$ cat src/rtl/fl_vstream_src.sv
// Dual-stream vector source: fetches x[i] and y[i] alternately from a single-port
// memory with 1-cycle read latency and streams them out on two buffered AXI-style ports.

module fl_vstream_fifo #(
    parameter int WIDTH = 33,
    parameter int DEPTH = 4
) (
    input  logic                   clk,
    input  logic                   rst_n,
    input  logic                   wr_en,
    input  logic [WIDTH-1:0]       wr_data,
    input  logic                   rd_ready,
    output logic                   rd_valid,
    output logic [WIDTH-1:0]       rd_data,
    output logic [$clog2(DEPTH):0] count
);
    localparam int PW = $clog2(DEPTH);
    localparam int CW = PW + 1;

    logic [WIDTH-1:0] mem_q [DEPTH];
    logic [WIDTH-1:0] mem_d [DEPTH];
    logic [PW-1:0]    wr_ptr_q, wr_ptr_d;
    logic [PW-1:0]    rd_ptr_q, rd_ptr_d;
    logic [CW-1:0]    count_q, count_d;
    logic             push, pop;

    // A full buffer still accepts a write when a word leaves in the same cycle.
    always_comb begin
        pop      = (count_q != '0) && rd_ready;
        push     = wr_en && ((count_q != CW'(DEPTH)) || pop);
        mem_d    = mem_q;
        wr_ptr_d = wr_ptr_q;
        rd_ptr_d = rd_ptr_q;
        if (push) begin
            mem_d[wr_ptr_q] = wr_data;
            wr_ptr_d        = wr_ptr_q + PW'(1);
        end
        if (pop) begin
            rd_ptr_d = rd_ptr_q + PW'(1);
        end
        count_d = count_q + CW'(push) - CW'(pop);
    end

    always_ff @(posedge clk or negedge rst_n) begin
        if (!rst_n) begin
            for (int i = 0; i < DEPTH; i++) begin
                mem_q[i] <= '0;
            end
            wr_ptr_q <= '0;
            rd_ptr_q <= '0;
            count_q  <= '0;
        end else begin
            mem_q    <= mem_d;
            wr_ptr_q <= wr_ptr_d;
            rd_ptr_q <= rd_ptr_d;
            count_q  <= count_d;
        end
    end

    assign rd_valid = (count_q != '0);
    assign rd_data  = mem_q[rd_ptr_q];
    assign count    = count_q;

endmodule

module fl_vstream_src #(
    parameter int DATA_WIDTH = 32,
    parameter int ADDR_WIDTH = 16,
    parameter int LEN_WIDTH  = 16,
    parameter int FIFO_DEPTH = 4
) (
    input  logic                  clk,
    input  logic                  rst_n,
    input  logic                  start,
    input  logic [LEN_WIDTH-1:0]  len,
    input  logic [ADDR_WIDTH-1:0] base_x,
    input  logic [ADDR_WIDTH-1:0] base_y,
    output logic                  busy,
    output logic                  done,
    output logic                  mem_en,
    output logic [ADDR_WIDTH-1:0] mem_addr,
    input  logic [DATA_WIDTH-1:0] mem_rdata,
    output logic [DATA_WIDTH-1:0] x_data,
    output logic                  x_valid,
    input  logic                  x_ready,
    output logic                  x_end,
    output logic [DATA_WIDTH-1:0] y_data,
    output logic                  y_valid,
    input  logic                  y_ready,
    output logic                  y_end
);
    localparam int CW = $clog2(FIFO_DEPTH) + 1;

    typedef enum logic [1:0] {
        IDLE,
        RUN,
        DRAIN
    } state_t;

    state_t                state_q, state_d;
    logic [LEN_WIDTH-1:0]  len_q, len_d;
    logic [ADDR_WIDTH-1:0] base_x_q, base_x_d;
    logic [ADDR_WIDTH-1:0] base_y_q, base_y_d;
    logic [LEN_WIDTH-1:0]  idx_q, idx_d;
    logic                  phase_q, phase_d;
    logic                  infl_q, infl_d;
    logic                  infl_y_q, infl_y_d;
    logic                  infl_end_q, infl_end_d;
    logic                  done_q, done_d;

    logic                  x_room, y_room, issue, last_elem;
    logic [ADDR_WIDTH-1:0] rd_addr;
    logic                  x_wr, y_wr;
    logic [DATA_WIDTH:0]   wr_word, x_word, y_word;
    logic [CW-1:0]         x_count, y_count;

    // Room is reserved for the read still in flight so a buffer can never overflow.
    always_comb begin
        x_room    = (x_count + CW'(infl_q && !infl_y_q)) < CW'(FIFO_DEPTH);
        y_room    = (y_count + CW'(infl_q && infl_y_q)) < CW'(FIFO_DEPTH);
        last_elem = (idx_q == len_q - LEN_WIDTH'(1));
        rd_addr   = phase_q ? base_y_q + ADDR_WIDTH'(idx_q)
                            : base_x_q + ADDR_WIDTH'(idx_q);
        issue     = (state_q == RUN) && (phase_q ? y_room : x_room);
    end

    always_comb begin
        state_d    = state_q;
        len_d      = len_q;
        base_x_d   = base_x_q;
        base_y_d   = base_y_q;
        idx_d      = idx_q;
        phase_d    = phase_q;
        infl_d     = issue;
        infl_y_d   = phase_q;
        infl_end_d = last_elem;
        done_d     = 1'b0;
        unique case (state_q)
            IDLE: begin
                if (start) begin
                    if (len != '0) begin
                        state_d  = RUN;
                        len_d    = len;
                        base_x_d = base_x;
                        base_y_d = base_y;
                        idx_d    = '0;
                        phase_d  = 1'b0;
                    end else begin
                        done_d = 1'b1;
                    end
                end
            end
            RUN: begin
                if (issue) begin
                    if (!phase_q) begin
                        phase_d = 1'b1;
                    end else begin
                        phase_d = 1'b0;
                        idx_d   = idx_q + LEN_WIDTH'(1);
                        if (last_elem) begin
                            state_d = DRAIN;
                        end
                    end
                end
            end
            DRAIN: begin
                if (!x_valid && !y_valid && !infl_q) begin
                    done_d  = 1'b1;
                    state_d = IDLE;
                end
            end
            default: begin
                state_d = IDLE;
            end
        endcase
    end

    always_ff @(posedge clk or negedge rst_n) begin
        if (!rst_n) begin
            state_q    <= IDLE;
            len_q      <= '0;
            base_x_q   <= '0;
            base_y_q   <= '0;
            idx_q      <= '0;
            phase_q    <= 1'b0;
            infl_q     <= 1'b0;
            infl_y_q   <= 1'b0;
            infl_end_q <= 1'b0;
            done_q     <= 1'b0;
        end else begin
            state_q    <= state_d;
            len_q      <= len_d;
            base_x_q   <= base_x_d;
            base_y_q   <= base_y_d;
            idx_q      <= idx_d;
            phase_q    <= phase_d;
            infl_q     <= infl_d;
            infl_y_q   <= infl_y_d;
            infl_end_q <= infl_end_d;
            done_q     <= done_d;
        end
    end

    // Returning data goes to whichever stream was targeted by last cycle's read.
    assign x_wr    = infl_q && !infl_y_q;
    assign y_wr    = infl_q && infl_y_q;
    assign wr_word = {infl_end_q, mem_rdata};

    fl_vstream_fifo #(
        .WIDTH (DATA_WIDTH + 1),
        .DEPTH (FIFO_DEPTH)
    ) u_x_fifo (
        .clk      (clk),
        .rst_n    (rst_n),
        .wr_en    (x_wr),
        .wr_data  (wr_word),
        .rd_ready (x_ready),
        .rd_valid (x_valid),
        .rd_data  (x_word),
        .count    (x_count)
    );

    fl_vstream_fifo #(
        .WIDTH (DATA_WIDTH + 1),
        .DEPTH (FIFO_DEPTH)
    ) u_y_fifo (
        .clk      (clk),
        .rst_n    (rst_n),
        .wr_en    (y_wr),
        .wr_data  (wr_word),
        .rd_ready (y_ready),
        .rd_valid (y_valid),
        .rd_data  (y_word),
        .count    (y_count)
    );

    assign busy     = (state_q != IDLE);
    assign done     = done_q;
    assign mem_en   = issue;
    assign mem_addr = (state_q == RUN) ? rd_addr : '0;
    assign x_data   = x_word[DATA_WIDTH-1:0];
    assign x_end    = x_valid && x_word[DATA_WIDTH];
    assign y_data   = y_word[DATA_WIDTH-1:0];
    assign y_end    = y_valid && y_word[DATA_WIDTH];

endmodule

$ cat config.mk
export PLATFORM = asap7
export DESIGN_NAME = fl_vstream_src
export DESIGN_NICKNAME = d
export VERILOG_FILES = /design/src/rtl/fl_vstream_src.sv
export SDC_FILE = /design/constraint.sdc
export NUM_CORES = 1
export LEC_CHECK = 0
export BUFFER_PORTS_ARGS = -buffer_cell BUFx2_ASAP7_75t_R
export CAP_MARGIN = 20
export CORE_MARGIN = 1.2
export CORE_UTILIZATION = 60
export CORNER = BC
export CTS_CLUSTER_SIZE = 16
export DETAILED_ROUTE_END_ITERATION = 7
export GPL_TIMING_DRIVEN = 0
export HOLD_SLACK_MARGIN = 15.0
export PLACE_DENSITY_LB_ADDON = 0.3
export SYNTH_ARGS = -nofsm -noshare
export SYNTH_HDL_FRONTEND = slang
export SYNTH_SLANG_ARGS = --single-unit
$ cat constraint.sdc
# times in ps, capacitances in fF
create_clock -name clk -period 405 [get_ports clk]
set_clock_uncertainty 10 [all_clocks]
set_input_delay 81 -clock clk [delete_from_list [all_inputs] [get_ports clk]]
set_output_delay 81 -clock clk [all_outputs]
set_load 1 [all_outputs]
==> run summary, run 1 <==
Cells and area
• post-route cell area: 325.0 µm²
• Final Core Density: 0.7216
• Syn-to-layout area delta: 17.78%
• number of diodes added for antenna fixing: 0
• fraction of final layout cells sized beyond drive strength 1: 0.2949
• final-stage net count: 2610

Global routing
• M3 GRT Util: 0.2932
• overall track demand over capacity in global routing: 0.1363
• GR peak layer: M2
• GRT M4 Usage: 0.02743
• maximum number of pins on one net before global-route repair: 135
• M2 Track Usage GR: 0.3199
• first-pass GRT wire length: 9995 µm
• Remaining Overflow, GRT: 0
• number of global-route vias before repair: 18710

Placed design
• total half-perimeter wirelength after legalization and detailed placement: 4665 µm
• placement-stage worst setup slack: 25.36 ps
• quantity of I/O buffers inserted on ports: 171
• final weighted congestion of routability-driven global placement: 0.5842
• dpl cell area: 309.1 µm²

Route
• WL M2: 1999 µm
• M4 wire length: 991 µm
• Routed wire per std cell: 2.432 µm
• wirelength, routed: 6515 µm
• Via-to-Cell Ratio: 7.625
• remaining routing DRC violations: 0
• post-detailed-route count of antenna-violating nets: 0
• initial DRC count: 470
• length of the first detailed-routing pass in iterations: 5
• total via count after detailed routing: 20427
• M3 Wirelength: 3340 µm

Setup path
• critical setup path kind: reg -> out
• slack of the worst reg-to-reg path: 101 ps
• Max FO, Critical Path: 6
• critical path startpoint category: flop
• endpoint required time on the critical path: 314 ps
• endpoint type of the worst setup path: primary output
• data arrival time of the worst path: 343 ps

STA
• count of final max-slew check failures: 0
• Hold Worst Slack: 15.18 ps
• fraction of the cycle the final worst path needs: 1.071
• count of final setup violators: 10
• final period demand of the worst path: 434.0 ps
• Hold Violations, Final: 0
• transition time of the tightest slew-check pin: 276.2 ps
• fmax: 2304 MHz
• final worst slack: -28.95 ps
• setup repair after global routing missed its margin: yes
• worst max-slew margin expressed relative to the limit: 0.1368

Synthesis
• Gate Count Post-Synth: 1900
• post-synthesis sequential area ratio: 0.4795
• Syn. warnings: 1
• top cells by instance count after synthesis: AO21x1_ASAP7_75t_R (382), DFFASRHQNx1_ASAP7_75t_R (349), NOR2x1_ASAP7_75t_R (304)
• area share of the leading cell type in the synthesized netlist: 0.4795
• FF+latch count, synth: 349
• commonest register cell after synthesis: DFFASRHQNx1_ASAP7_75t_R
• count of distinct cell types in the synthesized netlist: 43
• Mapped Area: 275.9 µm²
• per-instance average area after synthesis: 0.1452 µm²
• post-synthesis cell type with the largest combined area: DFFASRHQNx1_ASAP7_75t_R
• dominant cells by area after synthesis: DFFASRHQNx1_ASAP7_75t_R (48%), AO21x1_ASAP7_75t_R (12%), NOR2x1_ASAP7_75t_R (9.6%)
• fraction of registers with async set or reset after synthesis: 1.000
• most instantiated library cell after synthesis: AO21x1_ASAP7_75t_R

CTS
• number of buffers created by CTS: 25
• clock tree root driver cell: BUFx8_ASAP7_75t_R
• clock tree from TritonCTS: built
• H-Tree Depth: 1
• TritonCTS Sinks: 349
• clock latency reported for the late side of the worst-skew pair: 76 ps
• clock transition at the registers of the reported paths: 12 ps
• maximum number of buffers from clock root to sink: 3

Pwr
• maximum vdd drop: 12280 µV
• total power draw: 8.593 mW
• power density over the cells: 26440 nW/µm²
• Static Leakage: 162.8 nW

Die
• die outline height: 23.84 µm
• core box area: 450.3 µm²
• Top Ports: 172
• number of placement rows: 78
• effective utilization at floorplan: 0.6127
• Die Footprint: 568.5 µm²
• Die X: 23.84 µm

Flow run
• maximum capacitance violations: 0

Status
• failing checks: negative setup slack
• run status: complete, but fails checks

Hold path
• Tightest Hold Check Type: in -> async

## worst max-delay path, cell delays in order, from the launching register on
cell and delay, ps:
DFFASRHQNx1_ASAP7_75t_R 42, BUFx6f_ASAP7_75t_R 20, BUFx6f_ASAP7_75t_R 15, OR2x2_ASAP7_75t_R 15
OA33x2_ASAP7_75t_R 31, AO22x2_ASAP7_75t_R 22, MAJx2_ASAP7_75t_R 23, OR4x1_ASAP7_75t_R 28
AO21x1_ASAP7_75t_R 21, AND4x1_ASAP7_75t_R 14, OR2x2_ASAP7_75t_R 17, BUFx3_ASAP7_75t_R 13
## per-stage QoR
stage / setup TNS [ps] / cells
final: -216.3 / 2679
after detailed placement: 0 / 2577
after floorplan: 0 / 2248
after global placement: -40904 / 2575
after CTS: -205.2 / 2674
after global routing: -274.5 / 2679
## metal layers
metal  vias to the layer above  share of wire
M2                       11211           0.31
M5                           4          0.028
M4                         162           0.15
M6                           0              0
M7                           -              0
M3                        1873           0.51
M1                        7177              -
## layout by cell type (no fill, tap or decap), types with 2 or more instances in the layout
cell type / synthesis / final
AO32x1_ASAP7_75t_R: 2 / 2
OAI21x1_ASAP7_75t_R: 75 / 75
BUFx6f_ASAP7_75t_R: 2 / 7
INVx1_ASAP7_75t_R: 115 / 115
AND2x2_ASAP7_75t_R: 44 / 38
OA211x2_ASAP7_75t_R: 76 / 76
AND3x1_ASAP7_75t_R: 34 / 34
OA31x2_ASAP7_75t_R: 5 / 5
BUFx16f_ASAP7_75t_R: 0 / 22
OR4x1_ASAP7_75t_R: 10 / 10
BUFx24_ASAP7_75t_R: 0 / 3
XNOR2x1_ASAP7_75t_R: 3 / 3
OR3x1_ASAP7_75t_R: 23 / 23
AND2x4_ASAP7_75t_R: 1 / 7
AO211x2_ASAP7_75t_R: 8 / 8
BUFx4f_ASAP7_75t_R: 2 / 2
AOI21x1_ASAP7_75t_R: 7 / 7
AO22x2_ASAP7_75t_R: 0 / 2
TIEHIx1_ASAP7_75t_R: 1 / 349
FAx1_ASAP7_75t_R: 2 / 2
BUFx12f_ASAP7_75t_R: 0 / 2
AND4x1_ASAP7_75t_R: 9 / 9
BUFx3_ASAP7_75t_R: 4 / 36
DFFASRHQNx1_ASAP7_75t_R: 349 / 349
NOR2x1_ASAP7_75t_R: 304 / 304
NAND2x1_ASAP7_75t_R: 107 / 106
MAJx2_ASAP7_75t_R: 10 / 10
AO21x1_ASAP7_75t_R: 382 / 376
BUFx2_ASAP7_75t_R: 123 / 328
AO21x2_ASAP7_75t_R: 2 / 8
OR2x2_ASAP7_75t_R: 77 / 77
XOR2x2_ASAP7_75t_R: 12 / 12
OR5x1_ASAP7_75t_R: 8 / 8
XNOR2x2_ASAP7_75t_R: 59 / 59
OA21x2_ASAP7_75t_R: 29 / 29
AOI211x1_ASAP7_75t_R: 2 / 2
BUFx8_ASAP7_75t_R: 0 / 4
OA33x2_ASAP7_75t_R: 2 / 2
## cells by family after synthesis
logic type / after synthesis / share of synthesized area
other: 1 / 0.0001585
buffers and inverters: 248 / 0.05453
XOR/XNOR: 74 / 0.04317
adder cells (fa/ha/maj): 12 / 0.006235
flip-flops: 349 / 0.4795
AO/OA/AOI/OAI: 595 / 0.2161
AND/OR/NAND/NOR: 621 / 0.2003
## registers in the layout, summed over array words and instances, names as in the netlist, 2 cells and up
| name | cells |
|---|---|
| u_y_fifo.rd_ptr_q | 2 |
| u_x_fifo.count | 3 |
| len_q | 16 |
| u_x_fifo.mem_q | 132 |
| u_y_fifo.mem_q | 132 |
| idx_q | 16 |
| state_q | 2 |
| u_x_fifo.wr_ptr_q | 2 |
| base_x_q | 16 |
| u_x_fifo.rd_ptr_q | 2 |
| u_y_fifo.wr_ptr_q | 2 |
| base_y_q | 16 |
| u_y_fifo.count | 3 |
## final cells by class
type / count / area [µm²]
plain buffers: 132 / 10.32
inverters: 116 / 5.132
fillers: 2146 / 125.4
clock buffers: 26 / 7.815
flip-flops and latches: 349 / 132.3
multi-input cells: 1302 / 129.1
repair buffers: 248 / 20.11
clock inverters: 1 / 0.4374
well taps: 156 / 4.549
tie cells: 349 / 15.27
## worst paths after layout
kind                                           startpoint  cells after the start                               to
setup reg to reg                     len_q[9]$_DFFE_PN0P_                      8           state_q[0]$_DFFE_PN0P_
hold / removal                                      rst_n                      2  u_x_fifo.mem_q[105]$_DFFE_PN0P_
max in group asynchronous                           rst_n                      3  u_y_fifo.mem_q[126]$_DFFE_PN0P_
min in group clk                            mem_rdata[24]                      2  u_y_fifo.mem_q[123]$_DFFE_PN0P_
setup / recovery                     infl_y_d$_DFFE_PN0P_                     11                     mem_addr[13]
hold reg to reg            u_y_fifo.mem_q[91]$_DFFE_PN0P_                      2   u_y_fifo.mem_q[91]$_DFFE_PN0P_
## repair_timing
action | CTS | global route
hold buffers | 48 | 0
setup buffers | 20 | 4
hold endpoints to repair | 62 | 0
cloned | 2 | 0
gates resized for setup | 38 | 4
pin swaps | 31 | 9
endpoints found under the setup margin | 12 | 12
## report_power, final
group | total (mW) | leakage [nW] | internal (mW) | switching, mW
registers | 2.81 | 40.4 | 2.25 | 0.568
clock network | 1.02 | 8.13 | 0.557 | 0.466
logic | 4.76 | 114 | 2.62 | 2.14
total | 8.59 | 163 | 5.42 | 3.17
Power figures use the tool's default switching activity.
==> run 2, diff against run 1 <==
Settings changed: SETUP_SLACK_MARGIN from default to 40.0.
==> run 2 against run 1 <==
Compared with the run above:
- the flow still finishes with violations (negative setup slack)
- critical endpoint unchanged
- clock-buffer cell count stayed put
- cell area hardly changed
- via count is 0.20% lower
- critical path depth stayed put
- die area stayed put
- clock power hardly changed
- combinational power hardly changed
- register-to-register slack hardly changed
- sequential power hardly changed
- hold slack better by 0.37 ps
- critical path type unchanged
==> run summary, run 2 (synthesis gave the netlist of run 1 again) <==
CTS
• clock tree from TritonCTS: built
• clock tree root driver cell: BUFx8_ASAP7_75t_R
• clock transition at the registers of the reported paths: 12 ps
• clock latency reported for the late side of the worst-skew pair: 75 ps
• H-Tree Depth: 1
• number of buffers created by CTS: 25
• maximum number of buffers from clock root to sink: 3
• TritonCTS Sinks: 349

STA
• fraction of the cycle the final worst path needs: 1.072
• Hold Violations, Final: 0
• worst max-slew margin expressed relative to the limit: 0.1912
• final worst slack: -29.00 ps
• Hold Worst Slack: 15.55 ps
• count of final max-slew check failures: 0
• fmax: 2304 MHz
• setup repair after global routing missed its margin: yes
• setup TNS after final layout: -215.1 ps
• final period demand of the worst path: 434.0 ps
• count of final setup violators: 10
• transition time of the tightest slew-check pin: 258.8 ps

Placed design
• final weighted congestion of routability-driven global placement: 0.5842
• total half-perimeter wirelength after legalization and detailed placement: 4665 µm
• placement-stage worst setup slack: 25.36 ps
• number of instances in the placed design: 2577
• quantity of I/O buffers inserted on ports: 171

Global routing
• maximum number of pins on one net before global-route repair: 135
• number of global-route vias before repair: 18711
• Remaining Overflow, GRT: 0
• overall track demand over capacity in global routing: 0.1363
• first-pass GRT wire length: 9997 µm

Die
• Top Ports: 172
• core box area: 450.3 µm²
• Die X: 23.84 µm
• Die Footprint: 568.5 µm²
• effective utilization at floorplan: 0.6127
• number of placement rows: 78
• die outline height: 23.84 µm

Pwr
• switching share of power: 0.3694
• part of the power in the clock network: 0.119
• maximum vdd drop: 12290 µV
• portion of total power attributed to combinational logic: 0.554
• Static Leakage: 162.8 nW
• Power Internal: 5.422 mW
• total power draw: 8.598 mW
• power density over the cells: 26450 nW/µm²
• share of power burned in registers: 0.327
• P_sw: 3.176 mW

Setup path
• Max FO, Critical Path: 6
• critical setup path kind: reg -> out
• number of cells on the worst reg-to-reg path: 8
• critical path startpoint category: flop
• delay of the slowest critical-path stage: 42 ps
• terminus of the critical flop-to-flop path: state_q[0]$_DFFE_PN0P_
• beginning of the worst register-to-register path: len_q[9]$_DFFE_PN0P_
• buffering stage count on the worst path with inverters included: 3
• slack of the worst reg-to-reg path: 99 ps
• endpoint type of the worst setup path: primary output
• data arrival time of the worst path: 343 ps
• CP cell instances: BUFx6f > BUFx6f > OR2x2 > OA33x2 > AO22x2 > MAJx2 > OR4x1 > AO21x1 > AND4x1 > OR2x2 > BUFx3
• Crit-path slowest cell: DFFASRHQNx1_ASAP7_75t_R
• endpoint required time on the critical path: 314 ps
• cell family with the largest share of critical-path delay: simple AND/OR/NAND/NOR gates

Cells and area
• most frequent standard cell in the layout excluding fill and tap cells: AO21x1_ASAP7_75t_R
• largest registers ranked by flip-flop count: u_x_fifo.mem_q x132, u_y_fifo.mem_q x132
• commonest cells after routing, fill and taps aside: AO21x1_ASAP7_75t_R (376), DFFASRHQNx1_ASAP7_75t_R (349), TIEHIx1_ASAP7_75t_R (349), BUFx2_ASAP7_75t_R (326), NOR2x1_ASAP7_75t_R (304)
• Filler Cells Inserted: 2147
• final-stage net count: 2610
• Syn-to-layout area delta: 17.80%
• number of diodes added for antenna fixing: 0
• fraction of final layout cells sized beyond drive strength 1: 0.2953
• count of placed standard cells in the final layout, fillers left out: 2679

Route
• total via count after detailed routing: 20387
• Routed wire per std cell: 2.431 µm
• initial DRC count: 464
• remaining routing DRC violations: 0
• wirelength, routed: 6512 µm
• length of the first detailed-routing pass in iterations: 7
• Via-to-Cell Ratio: 7.610
• post-detailed-route count of antenna-violating nets: 0

Hold path
• Tightest Hold Check Type: in -> async

Status
• run status: complete, but fails checks
• failing checks: negative setup slack

Flow run
• maximum capacitance violations: 0

==> run 2: layout make-up <==
type / instances / area, µm² / share of cell area
inverters: 116 / 5.147 / 0.01583
multi-input cells: 1302 / 129.1 / 0.3971
plain buffers: 132 / 10.34 / 0.03180
tie cells: 349 / 15.27 / 0.04697
repair buffers: 248 / 20.12 / 0.06190
clock inverters: 1 / 0.4374 / 0.001346
flip-flops and latches: 349 / 132.3 / 0.4070
clock buffers: 26 / 7.815 / 0.02404
well taps: 156 / 4.549 / 0.01400
==> run 2: worst max path at each step <==
| stage | from | to | slack [ps] | cells after the start |
|---|---|---|---|---|
| finish | infl_y_d$_DFFE_PN0P_ | mem_addr[13] | -29 | 11 |
| global route | infl_y_d$_DFFE_PN0P_ | mem_addr[9] | -34 | 11 |
| CTS | infl_y_d$_DFFE_PN0P_ | mem_addr[9] | -26 | 11 |
| detailed placement | infl_y_d$_DFFE_PN0P_ | mem_addr[9] | 25 | 10 |
| global placement | rst_n | u_y_fifo.mem_q[94]$_DFFE_PN0P_ | -148 | 1 |
| floorplan | infl_y_d$_DFFE_PN0P_ | mem_addr[9] | 57 | 9 |
==> run 2: power by group through the flow <==
stage,Clock (mW),Combinational [mW],Sequential [mW]
floorplan,0,3.63,2.76
global placement,0,4.44,2.85
detailed placement,0,4.50,2.83
CTS,1.02,4.71,2.81
global route,1.06,4.94,2.85
finish,1.02,4.76,2.81
==> run 2: metal layers <==
| layer | track usage | vias to the layer above | routed length [µm] |
|---|---|---|---|
| M7 | 0 | - | 0 |
| M6 | 0 | 0 | 0 |
| M5 | 0.02514 | 2 | 183 |
| M4 | 0.02743 | 169 | 1005 |
| M3 | 0.2933 | 1860 | 3335 |
| M2 | 0.3200 | 11179 | 1987 |
| M1 | - | 7177 | - |
==> run 2: per-stage QoR <==
step                  util  instance area [µm²]
floorplan                -                291.1
global placement    0.6843                308.2
detailed placement  0.6864                309.1
CTS                 0.7199                324.2
global route        0.7217                325.0
finish              0.7217                325.0
==> run 2: what timing repair did <==
action / 4_1_cts / 5_1_grt
pin swaps: 31 / 10
gates cloned: 2 / 0
setup buffers: 20 / 4
gates resized for setup: 41 / 4
hold endpoints to repair: 62 / 0
endpoints found under the setup margin: 15 / 24
hold buffers: 48 / 0
==> run 3, diff against run 2 <==
Settings changed: SKIP_CTS_REPAIR_TIMING from default to 1.
==> run 3 against run 2 <==
Compared with the run above:
- via count down 0.60%
- the flow still finishes with violations (negative setup slack)
- clock power about the same
- largest power group unchanged
- sequential power about the same
==> run summary, run 3 (synthesis gave the netlist of run 1 again) <==
Setup path
• critical setup path kind: reg -> out
• Max FO, Critical Path: 8
• critical path startpoint category: flop
• endpoint type of the worst setup path: primary output
• data arrival time of the worst path: 343 ps
• endpoint required time on the critical path: 314 ps

Die
• effective utilization at floorplan: 0.6127
• Top Ports: 172
• Die Footprint: 568.5 µm²
• die outline height: 23.84 µm
• core box area: 450.3 µm²
• Die X: 23.84 µm
• number of placement rows: 78

Cells and area
• final-stage net count: 2597
• Syn-to-layout area delta: 17.36%
• fraction of final layout cells sized beyond drive strength 1: 0.2912
• count of placed standard cells in the final layout, fillers left out: 2666
• most frequent standard cell in the layout excluding fill and tap cells: AO21x1_ASAP7_75t_R
• largest registers ranked by flip-flop count: u_x_fifo.mem_q x132, u_y_fifo.mem_q x132
• Filler Cells Inserted: 2166
• commonest cells after routing, fill and taps aside: AO21x1_ASAP7_75t_R (377), DFFASRHQNx1_ASAP7_75t_R (349), TIEHIx1_ASAP7_75t_R (349), BUFx2_ASAP7_75t_R (323), NOR2x1_ASAP7_75t_R (304)
• number of diodes added for antenna fixing: 0
• Final Core Density: 0.7190

Flow run
• maximum capacitance violations: 0

Placed design
• total half-perimeter wirelength after legalization and detailed placement: 4665 µm
• final weighted congestion of routability-driven global placement: 0.5842
• number of instances in the placed design: 2577
• quantity of I/O buffers inserted on ports: 171

Pwr
• Static Leakage: 161.8 nW
• switching share of power: 0.3699
• total power draw: 8.537 mW
• maximum vdd drop: 12290 µV
• power density over the cells: 26360 nW/µm²
• portion of total power attributed to combinational logic: 0.551
• P_sw: 3.158 mW
• Power Internal: 5.379 mW
• share of power burned in registers: 0.329
• part of the power in the clock network: 0.120

Route
• Via-to-Cell Ratio: 7.601
• post-detailed-route count of antenna-violating nets: 0
• initial DRC count: 490
• wirelength, routed: 6466 µm
• total via count after detailed routing: 20264
• Routed wire per std cell: 2.425 µm
• length of the first detailed-routing pass in iterations: 7
• remaining routing DRC violations: 0

CTS
• clock latency reported for the late side of the worst-skew pair: 76 ps
• H-Tree Depth: 1
• clock tree from TritonCTS: built
• maximum number of buffers from clock root to sink: 3
• clock transition at the registers of the reported paths: 11 ps
• TritonCTS Sinks: 349
• number of buffers created by CTS: 25
• clock tree root driver cell: BUFx8_ASAP7_75t_R

STA
• final period demand of the worst path: 433.9 ps
• fraction of the cycle the final worst path needs: 1.071
• final worst slack: -28.93 ps
• setup repair after global routing missed its margin: yes
• count of final max-slew check failures: 0
• setup TNS after final layout: -196.8 ps
• Hold Violations, Final: 0
• transition time of the tightest slew-check pin: 271.5 ps
• fmax: 2305 MHz
• worst max-slew margin expressed relative to the limit: 0.1517
• count of final setup violators: 10

Status
• run status: complete, but fails checks
• failing checks: negative setup slack

Global routing
• first-pass GRT wire length: 9820 µm
• Remaining Overflow, GRT: 0
• maximum number of pins on one net before global-route repair: 135
• number of global-route vias before repair: 18267
• overall track demand over capacity in global routing: 0.1338

Hold path
• Tightest Hold Check Type: in -> async

run 3: cell types whose count changed in the layout (fill, tap and decap cells not counted), moves of 2 or more:
cell                before  now
BUFx3_ASAP7_75t_R       38   30
BUFx2_ASAP7_75t_R      326  323
BUFx6f_ASAP7_75t_R       7    4
AND2x2_ASAP7_75t_R      38   40
AND2x4_ASAP7_75t_R       7    5
run 3: metrics by stage:
stage	worst slack [ps]	instance area (µm²)	hold slack, ps
finish	-28.93	323.8	15.31
global route	-34.78	323.8	15.16
CTS	-57.14	317.4	3.364
detailed placement	25.36	309.1	37.13
global placement	-148.0	308.2	36.95
floorplan	57.31	291.1	35.75
run 3: layout make-up:
class                   count  area, µm²  area share
clock buffers              26      7.815     0.02413
tie cells                 349      15.27     0.04714
flip-flops and latches    349      132.3      0.4086
clock inverters             1     0.4374    0.001351
plain buffers             132      10.45     0.03228
multi-input cells        1302      128.9      0.3982
repair buffers            235      18.91     0.05840
inverters                 116      5.161     0.01594
well taps                 156      4.549     0.01405
run 3: power groups by stage:
stage / registers [mW] / logic, mW / clock network [mW]
after floorplan: 2.76 / 3.63 / 0
after detailed placement: 2.83 / 4.50 / 0
after global routing: 2.84 / 4.88 / 1.06
after CTS: 2.81 / 4.52 / 1.02
after global placement: 2.85 / 4.44 / 0
final: 2.81 / 4.70 / 1.02
run 3: worst paths after layout:
| check | endpoint | start | cells after the start | slack, ps |
|---|---|---|---|---|
| setup reg to reg | state_q[0]$_DFFE_PN0P_ | len_q[9]$_DFFE_PN0P_ | 8 | 101 |
| max in group asynchronous | u_y_fifo.mem_q[127]$_DFFE_PN0P_ | rst_n | 3 | 176 |
| hold reg to reg | u_y_fifo.mem_q[91]$_DFFE_PN0P_ | u_y_fifo.mem_q[91]$_DFFE_PN0P_ | 2 | 38 |
| setup / recovery | mem_addr[15] | infl_y_d$_DFFE_PN0P_ | 11 | -29 |
| min in group clk | len_q[1]$_DFFE_PN0P_ | len[1] | 3 | 17 |
| hold / removal | u_x_fifo.mem_q[105]$_DFFE_PN0P_ | rst_n | 2 | 15 |
run 3: routing by layer:
| metal | track usage | wire, µm |
|---|---|---|
| M5 | 0.02252 | 171 |
| M4 | 0.02695 | 993 |
| M6 | 0 | 0 |
| M7 | 0 | 0 |
| M3 | 0.2875 | 3306 |
| M2 | 0.3169 | 1993 |
run 3: worst max-delay path, cell delays in order, from the launching register on:
cell and delay, ps:
DFFASRHQNx1_ASAP7_75t_R 42, BUFx6f_ASAP7_75t_R 20, BUFx12f_ASAP7_75t_R 17, AND2x4_ASAP7_75t_R 14
AO21x2_ASAP7_75t_R 24, XNOR2x2_ASAP7_75t_R 23, OR5x1_ASAP7_75t_R 32, OA211x2_ASAP7_75t_R 23
OA31x2_ASAP7_75t_R 21, XNOR2x1_ASAP7_75t_R 15, AND2x2_ASAP7_75t_R 16, BUFx3_ASAP7_75t_R 14
